[config.mk]
export PLATFORM = asap7
export DESIGN_NAME = sw_core_param
export DESIGN_NICKNAME = d
export VERILOG_FILES = /design/src/rtl/sw_core_param.sv
export SDC_FILE = /design/constraint.sdc
export NUM_CORES = 1
export LEC_CHECK = 0
export BUFFER_PORTS_ARGS = -buffer_cell BUFx4_ASAP7_75t_R
export CORE_MARGIN = 1
export CORE_UTILIZATION = 35
export CORNER = BC
export DETAILED_ROUTE_END_ITERATION = 12
export PLACE_DENSITY = 0.61
export REMOVE_ABC_BUFFERS = 1
export SYNTH_ARGS = -nofsm -noshare
export SYNTH_HDL_FRONTEND = slang
export SYNTH_SLANG_ARGS = --single-unit
[constraint.sdc]
# times in ps, capacitances in fF
create_clock -name clk -period 520 [get_ports clk]
set_input_delay 26 -clock clk [delete_from_list [all_inputs] [get_ports clk]]
set_output_delay 26 -clock clk [all_outputs]
set_load 0.5 [all_outputs]
[src/rtl/sw_core_param.sv]
// rtl/sw_core_param.sv - parametrised stopwatch/timer core with lap FIFO
//
// Purpose: one-second tick divider, IDLE/RUN/PAUSE/DONE control FSM,
// up/down H:M:S counter with configurable hour wrap and a first-word-
// fall-through lap-capture FIFO.
//
// Ports:
//   clk, clr_n            clock, synchronous active-low clear
//   start, pause          one-cycle control pulses (pause wins when both)
//   mode                  0=up, 1=down; latched on start from IDLE
//   load, pre_*           preset load (IDLE/DONE only), clamped to range
//   lap, lap_rd           capture current time / pop FIFO head
//   sec, min, hr          current time
//   run, done, wrap       RUN state, countdown-done pulse, up-wrap pulse
//   lap_q, lap_valid,
//   lap_full, lap_ovf     FIFO head {hr,min,sec} and status flags
module sw_core_param #(
  parameter int TICK_DIV  = 50000000,
  parameter int HR_W      = 5,
  parameter int HR_MAX    = 23,
  parameter int LAP_DEPTH = 4
) (
  input  logic             clk,
  input  logic             clr_n,
  input  logic             start,
  input  logic             pause,
  input  logic             mode,
  input  logic             load,
  input  logic [5:0]       pre_sec,
  input  logic [5:0]       pre_min,
  input  logic [HR_W-1:0]  pre_hr,
  input  logic             lap,
  input  logic             lap_rd,
  output logic [5:0]       sec,
  output logic [5:0]       min,
  output logic [HR_W-1:0]  hr,
  output logic             run,
  output logic             done,
  output logic             wrap,
  output logic [11+HR_W:0] lap_q,
  output logic             lap_valid,
  output logic             lap_full,
  output logic             lap_ovf
);

  localparam int DIV_W = (TICK_DIV > 1) ? $clog2(TICK_DIV) : 1;
  localparam int AW    = $clog2(LAP_DEPTH);
  localparam int LW    = 12 + HR_W;
  localparam logic [DIV_W-1:0] DIV_LAST = DIV_W'(TICK_DIV - 1);
  localparam logic [HR_W-1:0]  HR_TOP   = HR_W'(HR_MAX);
  localparam logic [AW:0]      CNT_FULL = (AW+1)'(LAP_DEPTH);

  typedef enum logic [1:0] {S_IDLE, S_RUN, S_PAUSE, S_DONE} state_t;

  state_t            state_q;
  logic              mode_q;
  logic [DIV_W-1:0]  div_q;
  logic [5:0]        sec_q, min_q;
  logic [HR_W-1:0]   hr_q;
  logic              done_q, wrap_q;

  logic              tick, time_zero, start_only;
  logic [5:0]        ld_sec, ld_min, up_sec, up_min, dn_sec, dn_min;
  logic [HR_W-1:0]   ld_hr, up_hr, dn_hr;
  logic              up_wrap, dn_zero;

  assign tick       = (state_q == S_RUN) && (div_q == DIV_LAST);
  assign time_zero  = (sec_q == 6'd0) && (min_q == 6'd0) && (hr_q == '0);
  assign start_only = start && !pause;

  always_comb begin
    ld_sec = (pre_sec > 6'd59) ? 6'd59 : pre_sec;
    ld_min = (pre_min > 6'd59) ? 6'd59 : pre_min;
    ld_hr  = (pre_hr > HR_TOP) ? HR_TOP : pre_hr;

    up_sec  = sec_q + 6'd1;
    up_min  = min_q;
    up_hr   = hr_q;
    up_wrap = 1'b0;
    if (sec_q >= 6'd59) begin
      up_sec = 6'd0;
      up_min = min_q + 6'd1;
      if (min_q >= 6'd59) begin
        up_min = 6'd0;
        if (hr_q >= HR_TOP) begin
          up_hr   = '0;
          up_wrap = 1'b1;
        end else begin
          up_hr = hr_q + HR_W'(1);
        end
      end
    end

    dn_sec = sec_q - 6'd1;
    dn_min = min_q;
    dn_hr  = hr_q;
    if (sec_q == 6'd0) begin
      dn_sec = 6'd59;
      if (min_q == 6'd0) begin
        dn_min = 6'd59;
        dn_hr  = hr_q - HR_W'(1);
      end else begin
        dn_min = min_q - 6'd1;
      end
    end
    // The decrement lands on 00:00:00 exactly when starting from 00:00:01.
    dn_zero = (hr_q == '0) && (min_q == 6'd0) && (sec_q == 6'd1);
  end

  always_ff @(posedge clk) begin
    if (!clr_n) begin
      state_q <= S_IDLE;
      mode_q  <= 1'b0;
      div_q   <= '0;
      sec_q   <= 6'd0;
      min_q   <= 6'd0;
      hr_q    <= '0;
      done_q  <= 1'b0;
      wrap_q  <= 1'b0;
    end else begin
      done_q <= 1'b0;
      wrap_q <= 1'b0;
      case (state_q)
        S_IDLE: begin
          if (start_only) begin
            state_q <= S_RUN;
            mode_q  <= mode;
          end
          if (load) begin
            sec_q <= ld_sec;
            min_q <= ld_min;
            hr_q  <= ld_hr;
            div_q <= '0;
          end
        end
        S_RUN: begin
          div_q <= tick ? '0 : div_q + DIV_W'(1);
          if (pause) state_q <= S_PAUSE;
          if (tick) begin
            if (!mode_q) begin
              sec_q  <= up_sec;
              min_q  <= up_min;
              hr_q   <= up_hr;
              wrap_q <= up_wrap;
            end else if (time_zero) begin
              // Countdown started from zero: finish without decrementing.
              state_q <= S_DONE;
              done_q  <= 1'b1;
            end else begin
              sec_q <= dn_sec;
              min_q <= dn_min;
              hr_q  <= dn_hr;
              if (dn_zero) begin
                state_q <= S_DONE;
                done_q  <= 1'b1;
              end
            end
          end
        end
        S_PAUSE: begin
          if (start_only) state_q <= S_RUN;
        end
        S_DONE: begin
          if (load) begin
            state_q <= S_IDLE;
            sec_q   <= ld_sec;
            min_q   <= ld_min;
            hr_q    <= ld_hr;
            div_q   <= '0;
          end
        end
        default: state_q <= S_IDLE;
      endcase
    end
  end

  assign sec  = sec_q;
  assign min  = min_q;
  assign hr   = hr_q;
  assign run  = (state_q == S_RUN);
  assign done = done_q;
  assign wrap = wrap_q;

  // Lap FIFO: captures the registered time before any same-edge tick update.
  logic [LW-1:0] mem_q [LAP_DEPTH];
  logic [AW-1:0] wr_ptr_q, rd_ptr_q;
  logic [AW:0]   cnt_q, cnt_d;
  logic          valid_q, full_q, ovf_q;
  logic          push_req, push, pop, full_c;

  assign full_c   = (cnt_q == CNT_FULL);
  assign push_req = lap && ((state_q == S_RUN) || (state_q == S_PAUSE));
  assign pop      = lap_rd && (cnt_q != '0);
  assign push     = push_req && (!full_c || pop);

  always_comb begin
    cnt_d = cnt_q;
    if (push && !pop)      cnt_d = cnt_q + (AW+1)'(1);
    else if (pop && !push) cnt_d = cnt_q - (AW+1)'(1);
  end

  always_ff @(posedge clk) begin
    if (!clr_n) begin
      wr_ptr_q <= '0;
      rd_ptr_q <= '0;
      cnt_q    <= '0;
      valid_q  <= 1'b0;
      full_q   <= 1'b0;
      ovf_q    <= 1'b0;
    end else begin
      if (push) begin
        mem_q[wr_ptr_q] <= {hr_q, min_q, sec_q};
        wr_ptr_q        <= wr_ptr_q + AW'(1);
      end
      if (pop) rd_ptr_q <= rd_ptr_q + AW'(1);
      if (push_req && full_c && !pop) ovf_q <= 1'b1;
      cnt_q   <= cnt_d;
      valid_q <= (cnt_d != '0);
      full_q  <= (cnt_d == CNT_FULL);
    end
  end

  assign lap_q     = mem_q[rd_ptr_q];
  assign lap_valid = valid_q;
  assign lap_full  = full_q;
  assign lap_ovf   = ovf_q;

endmodule

# == After elaboration in Yosys (flattened, before gate mapping) ==
# Memories as Yosys holds them, arrays and structs flattened. A register that Yosys moved wholly into a read port is not among the register bits.
# Index checks and enable logic that the tools add are counted.
# totals
register_bits,58
ramBits,68
input_bits,25
elab_cells,139
memories,1
# classes
add_sub_neg,11
order_cmp,6
eq_ne,16
n_mux,50
n_bitwise,5
reduce_logical,36
# mem_list
memory,words,width,read_ports,rd_clocked_by_memory_dff,wr,line_no,source
mem_q,4,17,1,1,1,185,logic [LW-1:0] mem_q [LAP_DEPTH];
# op_table
cell,n
$mux W6,16
$mux W26,2
$pmux W26 S2,1
$mux W5,10
$add A26 B1 Y26 const B,1
$eq A26 B26 Y1 const B,1
$pmux W6 S2,2
$mux W2,9
$logic_and A1 B1 Y1,13
$add A6 B1 Y6 const B,2
$ge A6 B6 Y1 const B,2
$gt A6 B6 Y1 const B,2
$logic_not A6 Y1,2
$sub A6 B1 Y6 const B,2
$pmux W5 S2,1
$reduce_and A4 Y1,2
$reduce_and A8 Y1,1
$eq A3 B3 Y1 const B,2
$eq A6 B1 Y1 const B,1
$mux W1,6
$mux W3,2
$ne A2 B1 Y1 const B,3
$ne A3 B1 Y1 const B,2
$ne A3 B2 Y1 const B,2
other kinds (23),37

# == Longest topological paths before layout ==
# Gate-level depths: netlist (run 1).
# depth
word_depth,9
depth_mapped,10
ltp_nobuf,7

# == Worst setup path after synthesis (run 1) ==
# OpenSTA, ideal clock, no wires.
# synth_path
path_type,register to register
from,"register min_q[4], in the netlist min[4]"
to,"register min_q[3], in the netlist min[3]"
arrival_ps,227.9
required_ps,506.0
setup_slack_ps,278.1
path_stages_with_launch,9
n_path_buf,2
path_cell_list,DFFHQNx1 > BUFx3 > AND5x2 > AND5x1 > AOI21x1 > OA211x2 > BUFx4f > OA211x2 > OAI22x1
# synth_via
elab_chain_cells,7
word_cells_on_any_way,14
cone_classes,order compare: 1; eq/ne: 1; mux: 8; reduce/logical: 4
# synth_lines
element,line_no,source
start: declaration,58,"logic [5:0] sec_q, min_q;"
start signal: assignment,131,min_q <= ld_min;
start signal: assignment,142,min_q <= up_min;
start signal: assignment,151,min_q <= dn_min;
"parallel branches: the longest is 7 deep, another holds $ge A6 B6 Y1",n/a,
# Several ways; the timed one is not identified. The select of a mux whose other input is x is not followed.
# A chain may end at the register's enable or synchronous reset.

# == Worst setup path after layout (run 1) ==
# layout_path
from,register state_q[1]
to,memory mem_q[1][16] in the netlist's numbering
# layout_via
elab_chain_cells,7
word_cells_on_any_way,8
cone_classes,eq/ne: 2; mux: 3; reduce/logical: 3
# layout_lines
element,line_no,source
start: declaration,55,state_t state_q;
start signal: assignment,112,state_q <= S_IDLE;
start signal: assignment,126,state_q <= S_RUN;
start signal: assignment,138,if (pause) state_q <= S_PAUSE;
$eq A2 B1 Y1 or $eq A2 B2 Y1 (tied branches),192,assign push_req = lap && ((state_q == S_RUN) || (state_q == S_PAUSE));
$logic_or A1 B1 Y1 (*),192,
$logic_and A1 B1 Y1 (*),192,
$logic_and A1 B1 Y1 (*),194,assign push = push_req && (!full_c || pop);
$mux W1 (*),211,if (push) begin
$mux W1 (*),203,if (!clr_n) begin
$mux W1 (implied by the code) (*),212,"mem_q[wr_ptr_q] <= {hr_q, min_q, sec_q};"
end: declaration,185,
# Every way passes the cells marked *; elsewhere a longest branch is shown, timed or not.

==> flow_metrics.env, run 1 <==
export IMPL_gp_congestion=0.5612
export IMPL_cp_data_required_time_ps=573
export IMPL_cts_setup_buffers=0
export IMPL_wl_m4_um=133
export IMPL_ys_async_sr_fraction=0
export IMPL_hold_viol=0
export IMPL_cts_inserted_buffers=17
export IMPL_num_antenna_cells=0
export IMPL_skew_ps=3.479
export IMPL_synthCells=838
export IMPL_drv_cap=0
export IMPL_p_per_area_nw_per_um2=11210
export IMPL_htree_num_levels=4
export IMPL_dieArea_um2=366.3
export IMPL_via_count=7258
export IMPL_place_area_um2=108.0
export IMPL_ys_seq_elements=128
export IMPL_synth_top_flop_cell="DFFHQNx1"
export IMPL_final_core_util=0.3963
export IMPL_track_usage=0.06962
export IMPL_cts_resized=0
export IMPL_post_place_ws_ps=176.2
export IMPL_fill_cells=1416
export IMPL_arrival_ps=393
export IMPL_wl_per_cell_um=2.081
export IMPL_p_sw_uw=318.7
export IMPL_yosys_warnings=1
export IMPL_die_x_um=19.14
export IMPL_end_kind="flip-flop"
export IMPL_final_setup_viol_count=0
export IMPL_clk_pin_slew_ps=12
export IMPL_start_util=0.3542
export IMPL_firstDrtPassIters=3
export IMPL_finalNetCount=889
export IMPL_p_seq_frac=0.371
export IMPL_slew_viol_final=0
export IMPL_io_pin_count=65
export IMPL_dr_wl_m3_um=1012
export IMPL_swShare=0.2472
export IMPL_power_mw=1.289
export IMPL_hp_class="in2reg"
export IMPL_p_clk_frac=0.383
export IMPL_port_buffers=64
export IMPL_finalCritPeriodShare=0.6526
export IMPL_leakagePower_nw=76.07
export IMPL_intPower_uw=970.3
export IMPL_cts_sinks=128
export IMPL_ys_seq_area_frac=0.3631
export IMPL_hpwl_um=1427
export IMPL_grt_max_degree=53
export IMPL_die_h_um=19.14
export IMPL_syn_cell_area_um2=102.8
export IMPL_core_um2=290.3
export IMPL_grt_ovfl_total=0
export IMPL_status="completed"
export IMPL_path_max_fanout=34
export IMPL_avgViaCountPerCell=7.236
export IMPL_max_freq_mhz=2947
export IMPL_syn_avg_cell_area_um2=0.1227
export IMPL_drt_m2_wl_um=899
export IMPL_grt_pass1_wl_um=3266
export IMPL_route_detailed_drc=0
export IMPL_cts_root_buf="BUFx4"
export IMPL_rsz0062_at_grt="false"
export IMPL_drt_iter0_markers=226
export IMPL_tns_ps=0
export IMPL_row_count=63
export IMPL_wirelength_um=2087
export IMPL_area_growth_syn_to_layout_pct=11.88
export IMPL_synth_cell_type_count=36
export IMPL_clkLatencyLatePin_ps=62
export IMPL_max_slew_margin=0.3069
export IMPL_ant_nets=0
export IMPL_fin_crit_ps=339.3
export IMPL_path_class="reg2reg"
export IMPL_fin_ws_ps=180.7
export IMPL_clk_path_buf_depth=2
export IMPL_final_cell_area_um2=115.0
export IMPL_tightest_slew_ps=221.8
export IMPL_start_kind="flip-flop"
export IMPL_cts_tree="built"
export IMPL_ir_drop_v=0.002774
export IMPL_drive_gt1_frac=0.3444
export IMPL_power_share_combinational=0.246
export IMPL_grt_pass1_vias=6631
[through the flow]
| stage | instances | hold slack (ps) |
|---|---|---|
| floorplan | 770 | 25.00 |
| global route | 1003 | 0.07742 |
| detailed placement | 963 | 39.39 |
| finish | 1003 | 3.232 |
| global placement | 963 | 40.00 |
| CTS | 1003 | 0.1987 |
[Yosys cell counts (all sizes together) (2+ instances only)]
cell type / count / area, µm²
DFFHQN: 128 / 37.32
NAND2: 96 / 8.456
OA21: 91 / 9.287
INV: 86 / 3.762
AO21: 78 / 6.823
BUF: 68 / 5.263
AND3: 34 / 2.974
NOR2: 34 / 2.974
OA211: 34 / 3.966
OR3: 32 / 2.799
AND2: 28 / 2.449
OR4: 19 / 1.939
OAI21: 15 / 1.750
XNOR2: 14 / 2.245
AND4: 12 / 1.225
XOR2: 12 / 1.925
AO32: 8 / 0.9331
AOI211: 8 / 1.400
AOI21: 8 / 0.9331
OR2: 8 / 0.6998
AND5: 6 / 0.8748
OAI22: 4 / 0.5832
AO221: 3 / 0.4374
OR5: 3 / 0.3499
AOI22: 2 / 0.2916
OA22: 2 / 0.2916
[critical path, stage by stage, from the launching register on]
cell	delay (ps)
DFFHQNx1	75
XOR2x2	40
OA211x2	37
AND3x1	53
NAND2x2	75
OA21x2	31
[power by group through the flow]
stage	logic [mW]	registers, mW	clock network [mW]
2_1_floorplan	0.220	0.485	0
6_report	0.317	0.478	0.493
3_3_place_gp	0.317	0.490	0
3_5_place_dp	0.318	0.490	0
4_1_cts	0.320	0.479	0.499
5_1_grt	0.332	0.481	0.511
[state kept, by name (all words and copies together) (netlist names), named ones only]
register	count
mem_q	68
div_q	26
min	6
sec	6
hr	5
cnt_q	3
rd_ptr_q	2
state_q	2
wr_ptr_q	2
done	1
lap_full	1
lap_ovf	1
lap_valid	1
mode_q	1
wrap	1
[final timing paths]
path	start	depth (start not counted)	end	slack, ps
max	state_q[1]$_SDFFE_PN0P_	5	mem_q[1][16]$_DFFE_PP_	181
min	lap_rd	4	lap_ovf$_SDFFE_PN0P_	3
max reg2reg	state_q[1]$_SDFFE_PN0P_	5	mem_q[1][16]$_DFFE_PP_	181
min reg2reg	lap_ovf$_SDFFE_PN0P_	1	lap_ovf$_SDFFE_PN0P_	41
[what timing repair did]
| action | 4_1_cts | 5_1_grt |
|---|---|---|
| setup endpoints to repair | 0 | 0 |
| hold buffers | 8 | 0 |
| endpoints found under the hold margin | 6 | 0 |
[kinds of logic (layout without fill, tap and decap cells)]
family,Yosys count,in the layout,synth area share
AND/OR/NAND/NOR,273,273,0.2422
AO/OA/AOI/OAI,256,256,0.2651
buffers and inverters,154,193,0.08779
flip-flops,128,128,0.3631
XOR/XNOR,26,26,0.04056
adder cells (fa/ha/maj),1,1,0.001276
[metal layers]
| layer | part of all wire | GRT usage |
|---|---|---|
| M6 | 0 | 0 |
| M7 | 0 | 0 |
| M3 | 0.48 | 0.1392 |
| M5 | 0.020 | 0.01703 |
| M4 | 0.064 | 0.02003 |
| M2 | 0.43 | 0.1625 |
[cell type report]
type / instances / area, µm² / share of cell area
clock buffer: 26 / 5.847 / 0.05083
sequential: 128 / 37.34 / 0.3246
timing repair buffer: 75 / 7.377 / 0.06414
inverter: 86 / 3.762 / 0.03270
clock inverter: 6 / 0.5686 / 0.004944
tap: 126 / 3.674 / 0.03194
multi-input combinational: 556 / 56.45 / 0.4908
[layout by cell type (no fill, tap or decap), types with 4 or more instances in the layout]
| cell type | n |
|---|---|
| AND2x2 | 28 |
| AND3x1 | 34 |
| AND4x1 | 12 |
| AND5x1 | 5 |
| AO21x1 | 78 |
| AO32x1 | 8 |
| AOI211x1 | 8 |
| AOI21x1 | 8 |
| BUFx10 | 16 |
| BUFx12 | 4 |
| BUFx2 | 8 |
| BUFx4 | 65 |
| DFFHQNx1 | 127 |
| INVx1 | 86 |
| NAND2x1 | 95 |
| NOR2x1 | 34 |
| OA211x2 | 34 |
| OA21x2 | 91 |
| OAI21x1 | 15 |
| OAI22x1 | 4 |
| OR2x2 | 8 |
| OR3x1 | 32 |
| OR4x1 | 19 |
| XNOR2x2 | 14 |
| XOR2x2 | 12 |
Note: power is estimated with default switching activity, not from simulation.
==> run 2, diff against run 1 <==
--- a/config.mk
+++ b/config.mk
@@ -10,7 +10,7 @@
 export CORE_UTILIZATION = 35
 export CORNER = BC
 export DETAILED_ROUTE_END_ITERATION = 12
-export PLACE_DENSITY = 0.61
+export PLACE_DENSITY = 0.63
 export REMOVE_ABC_BUFFERS = 1
 export SYNTH_ARGS = -nofsm -noshare
 export SYNTH_HDL_FRONTEND = slang
==> constraint.sdc (replaced) <==
# times in ps, capacitances in fF
create_clock -name clk -period 270 [get_ports clk]
set_input_delay 13.5 -clock clk [delete_from_list [all_inputs] [get_ports clk]]
set_output_delay 13.5 -clock clk [all_outputs]
set_load 0.5 [all_outputs]
==> run 2 against run 1 <==
Effect of this change: critical path depth fell by 1; clock power rose by 76%; routed wire length rose by 3.7%; design area rose by 4.4%; critical endpoint is now lap_q[12]; total power rose by 88%; largest power group is now sequential cells; hold slack got worse by 0.50 ps; clock-buffer cell count rose by 1; utilization rose by 1.8 points; worst setup slack got worse by 170 ps; sequential share of layout area fell by 1.4 points; first-iteration DRC count fell by 26%.
==> flow_metrics.env, run 2 (same netlist as run 1, synthesis figures left out) <==
export IMPL_cts_sinks=128
export IMPL_start_kind="flip-flop"
export IMPL_power_mw=2.428
export IMPL_io_pin_count=65
export IMPL_grt_pass1_vias=6836
export IMPL_p_per_area_nw_per_um2=20210
export IMPL_grt_ovfl_total=0
export IMPL_largest_register_ff_count=68
export IMPL_path_class="reg2out"
export IMPL_final_cell_mix="127 x DFFHQNx1, 94 x NAND2x1, 91 x OA21x2, 86 x INVx1, 78 x AO21x1"
export IMPL_start_util=0.3542
export IMPL_cts_tree="built"
export IMPL_avgViaCountPerCell=6.979
export IMPL_ant_nets=0
export IMPL_clkLatencyLatePin_ps=62
export IMPL_grt_pass1_wl_um=3381
export IMPL_slew_viol_final=0
export IMPL_firstDrtPassIters=4
export IMPL_num_antenna_cells=0
export IMPL_leakagePower_nw=82.35
export IMPL_area_growth_syn_to_layout_pct=16.85
export IMPL_arrival_ps=247
export IMPL_die_h_um=19.14
export IMPL_htree_num_levels=4
export IMPL_cp_data_required_time_ps=257
export IMPL_drt_m2_wl_um=924
export IMPL_wirelength_um=2165
export IMPL_dr_wl_m3_um=1059
export IMPL_die_x_um=19.14
export IMPL_cts_setup_buffers=0
export IMPL_clk_path_buf_depth=2
export IMPL_grt_max_degree=35
export IMPL_layout_commonest_cell="DFFHQNx1"
export IMPL_largest_register="mem_q"
export IMPL_route_detailed_drc=0
export IMPL_fin_crit_ps=260.3
export IMPL_gp_congestion=0.5699
export IMPL_finalNetCount=954
export IMPL_cts_inserted_buffers=17
export IMPL_path_max_fanout=34
export IMPL_max_freq_mhz=3842
export IMPL_skew_ps=3.584
export IMPL_via_count=7454
export IMPL_post_place_ws_ps=24.80
export IMPL_clk_pin_slew_ps=11
export IMPL_row_count=63
export IMPL_place_area_um2=112.2
export IMPL_wl_per_cell_um=2.027
export IMPL_fin_ws_ps=9.713
export IMPL_max_slew_margin=0.7202
export IMPL_drt_iter0_markers=168
export IMPL_track_usage=0.07256
export IMPL_hp_class="in2reg"
export IMPL_ir_drop_v=0.005521
export IMPL_final_setup_viol_count=0
export IMPL_end_kind="output pin"
export IMPL_tightest_slew_ps=89.54
export IMPL_final_cell_area_um2=120.1
export IMPL_core_um2=290.3
export IMPL_dieArea_um2=366.3
export IMPL_cts_root_buf="BUFx4"
export IMPL_drive_gt1_frac=0.3907
export IMPL_finalCritPeriodShare=0.9640
export IMPL_drv_cap=0
export IMPL_status="completed"
export IMPL_wl_m4_um=140
export IMPL_largestRegisters="mem_q x68, div_q x26"
export IMPL_hold_viol=0
export IMPL_port_buffers=64
export IMPL_hpwl_um=1556
export IMPL_rsz0062_at_grt="false"
-- run 2: changes by cell type in the layout (fill, tap and decap cells not counted), moves of 2 or more --
cell / previous run / this run
BUFx3: 3 / 42
BUFx2: 8 / 32
BUFx6f: 0 / 5
INVx3: 2 / 4
INVx5: 3 / 1
-- run 2: layout make-up --
cell class	count	area (µm²)
sequential	128	37.34
clock buffer	27	5.395
clock inverter	5	0.3937
tap	126	3.674
timing repair buffer	140	13.05
inverter	86	3.762
fill	1399	170.1
multi-input combinational	556	56.51
-- run 2: worst max-delay path, cell delays in order (launching register included) --
cell and delay, ps:
DFFHQNx2 60, BUFx6f 25, OA211x2 39, AO21x1 17
BUFx4 18
-- run 2: stage by stage --
stage / instances / hold slack, ps / util / TNS (ps)
after global placement: 1007 / 39.06 / 0.3864 / 0
after floorplan: 770 / 12.50 / - / -1482
after CTS: 1068 / 1.016 / 0.4139 / 0
after global routing: 1068 / 1.023 / 0.4139 / 0
final: 1068 / 2.728 / 0.4139 / 0
after detailed placement: 1007 / 38.57 / 0.3864 / 0
-- run 2: repair_timing --
item / 4_1_cts / 5_1_grt
hold endpoints to repair: 28 / 0
setup endpoints to repair: 1 / 0
hold buffers: 29 / 0
resized for setup: 1 / 0
-- run 2: path summary, 6_finish.rpt --
kind         slack [ps]             startpoint                      to  cells past startpoint
min reg2reg          39   lap_ovf$_SDFFE_PN0P_    lap_ovf$_SDFFE_PN0P_                      1
max reg2reg          24  div_q[6]$_SDFFE_PN0P_  div_q[25]$_SDFFE_PN0P_                      6
min                   3                    lap    lap_ovf$_SDFFE_PN0P_                      5
max                  10              flip-flop               lap_q[12]                      4
-- run 2: routing by layer --
metal | vias to the layer above | global-route usage | part of all wire
M5 | 0 | 0.01457 | 0.018
M1 | 3046 | - | -
M4 | 51 | 0.02239 | 0.065
M7 | - | 0 | 0
M3 | 286 | 0.1463 | 0.49
M6 | 0 | 0 | 0
M2 | 4071 | 0.1692 | 0.43
-- run 2: report_power, final --
part / internal [mW] / switching (mW) / total, mW
clock: 0.564 / 0.306 / 0.869
sequential: 0.845 / 0.0420 / 0.887
combinational: 0.414 / 0.257 / 0.672
==> run 3, diff against run 2 <==
--- a/config.mk
+++ b/config.mk
@@ -10,7 +10,6 @@
 export CORE_UTILIZATION = 35
 export CORNER = BC
 export DETAILED_ROUTE_END_ITERATION = 12
-export PLACE_DENSITY = 0.63
 export REMOVE_ABC_BUFFERS = 1
 export SYNTH_ARGS = -nofsm -noshare
 export SYNTH_HDL_FRONTEND = slang
==> run 3 against run 2 <==
Effect of this change: critical endpoint is now lap_q[0]; routed wire length increased by 2.7%; maximum frequency increased by 1.4%; hold slack got worse by 0.90 ps; worst setup slack improved by 3.7 ps; total power increased by 5.6%; sequential share of layout area decreased by 0.30 points; utilization increased by 0.41 points; combinational power about the same; clock-buffer cell count unchanged; sequential power about the same; non-clock buffer count increased by 4; clock skew increased by 1.4 ps.
==> flow_metrics.env, run 3 (same netlist as run 1, synthesis figures left out) <==
export IMPL_layout_commonest_cell="DFFHQNx1"
export IMPL_via_count=7567
export IMPL_tightest_slew_ps=93.37
export IMPL_cts_tree="built"
export IMPL_num_antenna_cells=0
export IMPL_cts_setup_buffers=0
export IMPL_crit_path_cell_trace="BUFx3 -> NAND2x1 -> OA211x2 -> AO21x1 -> BUFx4"
export IMPL_hp_class="in2reg"
export IMPL_final_cell_mix="127 x DFFHQNx1, 94 x NAND2x1, 91 x OA21x2, 85 x INVx1, 78 x AO21x1"
export IMPL_hpwl_um=1566
export IMPL_final_cell_area_um2=121.3
export IMPL_drive_gt1_frac=0.3943
export IMPL_dieArea_um2=366.3
export IMPL_place_area_um2=112.1
export IMPL_largest_register_ff_count=68
export IMPL_arrival_ps=243
export IMPL_cts_root_buf="BUFx4"
export IMPL_fin_ws_ps=13.43
export IMPL_wl_m4_um=140
export IMPL_path_max_fanout=16
export IMPL_max_freq_mhz=3898
export IMPL_track_usage=0.07440
export IMPL_p_per_area_nw_per_um2=21140
export IMPL_gp_congestion=0.5675
export IMPL_dr_wl_m3_um=1089
export IMPL_avgViaCountPerCell=7.059
export IMPL_fin_crit_ps=256.6
export IMPL_slowest_stage="DFFHQNx2"
export IMPL_slew_viol_final=0
export IMPL_drt_m2_wl_um=949
export IMPL_die_x_um=19.14
export IMPL_wl_per_cell_um=2.075
export IMPL_clkLatencyLatePin_ps=64
export IMPL_grt_ovfl_total=0
export IMPL_cpPeakStageDelay_ps=68
export IMPL_fin_cells=1072
export IMPL_final_setup_viol_count=0
export IMPL_clk_pin_slew_ps=12
export IMPL_port_buffers=64
export IMPL_ir_drop_v=0.006182
export IMPL_largestRegisters="mem_q x68, div_q x26"
export IMPL_clk_path_buf_depth=2
export IMPL_start_util=0.3542
export IMPL_tns_ps=0
export IMPL_htree_num_levels=4
export IMPL_largest_register="mem_q"
export IMPL_status="completed"
export IMPL_core_um2=290.3
export IMPL_post_place_ws_ps=25.14
export IMPL_wirelength_um=2224
export IMPL_end_kind="output pin"
export IMPL_area_growth_syn_to_layout_pct=18.00
export IMPL_grt_pass1_wl_um=3463
export IMPL_skew_ps=4.978
export IMPL_firstDrtPassIters=3
export IMPL_hold_depth=5
export IMPL_finalCritPeriodShare=0.9503
export IMPL_row_count=63
export IMPL_max_slew_margin=0.7082
export IMPL_drt_iter0_markers=186
export IMPL_route_detailed_drc=0
export IMPL_cp_data_required_time_ps=257
export IMPL_rsz0062_at_grt="false"
export IMPL_reg2reg_depth=7
export IMPL_power_mw=2.564
export IMPL_grt_max_degree=28
export IMPL_die_h_um=19.14
export IMPL_hold_viol=0
export IMPL_path_class="reg2out"
export IMPL_cts_sinks=128
export IMPL_io_pin_count=65
export IMPL_finalNetCount=958
export IMPL_drv_cap=0
export IMPL_start_kind="flip-flop"
export IMPL_ant_nets=0
export IMPL_grt_pass1_vias=6884
export IMPL_leakagePower_nw=83.65
export IMPL_cts_inserted_buffers=17
export IMPL_place_inst=1008
run 3: cell count changes in the layout (fill, tap and decap cells not counted):
cell,previous run,this run
INVx3,4,2
INVx1,86,85
BUFx6f,5,3
INVx6,0,2
BUFx3,42,45
BUFx12,3,4
INVx2,0,1
BUFx24,2,4
run 3: timing repair:
item / 4_1_cts / 5_1_grt
hold buffers: 30 / 2
setup endpoints to repair: 0 / 1
endpoints found under the hold margin: 33 / 2
gates resized for setup: 0 / 2
run 3: report_power, final:
| group | switching, mW | total [mW] | internal, mW |
|---|---|---|---|
| registers | 0.0403 | 0.885 | 0.844 |
| logic | 0.259 | 0.675 | 0.417 |
| clock network | 0.327 | 1.00 | 0.677 |
| total | 0.626 | 2.56 | 1.94 |
run 3: worst max-delay path: cells and delay by family (launching register included):
family                 cells  cell delay, ps
DFF                        1              68
AOI/OAI and AO/OA          2              42
buffers and inverters      2              51
and+or+nand+nor            1               8
run 3: area by class of cell:
| type | instances | area [µm²] |
|---|---|---|
| clock buffer | 27 | 6.284 |
| clock inverter | 5 | 0.4811 |
| fill | 1449 | 169.0 |
| inverter | 86 | 3.776 |
| multi-input combinational | 556 | 56.51 |
| sequential | 128 | 37.34 |
| tap | 126 | 3.674 |
| timing repair buffer | 144 | 13.24 |
run 3: metrics by stage:
| step | hold WS, ps | util |
|---|---|---|
| floorplan | 12.50 | - |
| global placement | 39.64 | 0.3863 |
| detailed placement | 38.54 | 0.3863 |
| CTS | 0.3376 | 0.4172 |
| global route | 0.2011 | 0.4179 |
| finish | 1.824 | 0.4179 |
run 3: worst paths after layout:
check | to | slack [ps] | from
setup reg to reg | sec[3]$_SDFFE_PN0P_ | 24 | state_q[0]$_SDFFE_PN0P_
setup / recovery | lap_q[0] | 13 | flip-flop
hold / removal | state_q[1]$_SDFFE_PN0P_ | 2 | load
hold reg to reg | lap_ovf$_SDFFE_PN0P_ | 39 | lap_ovf$_SDFFE_PN0P_
run 3: metal layers:
metal / track usage / share of wire
M3: 0.1504 / 0.49
M4: 0.01886 / 0.063
M6: 0 / 0
M5: 0.01804 / 0.020
M7: 0 / 0
M2: 0.1740 / 0.43
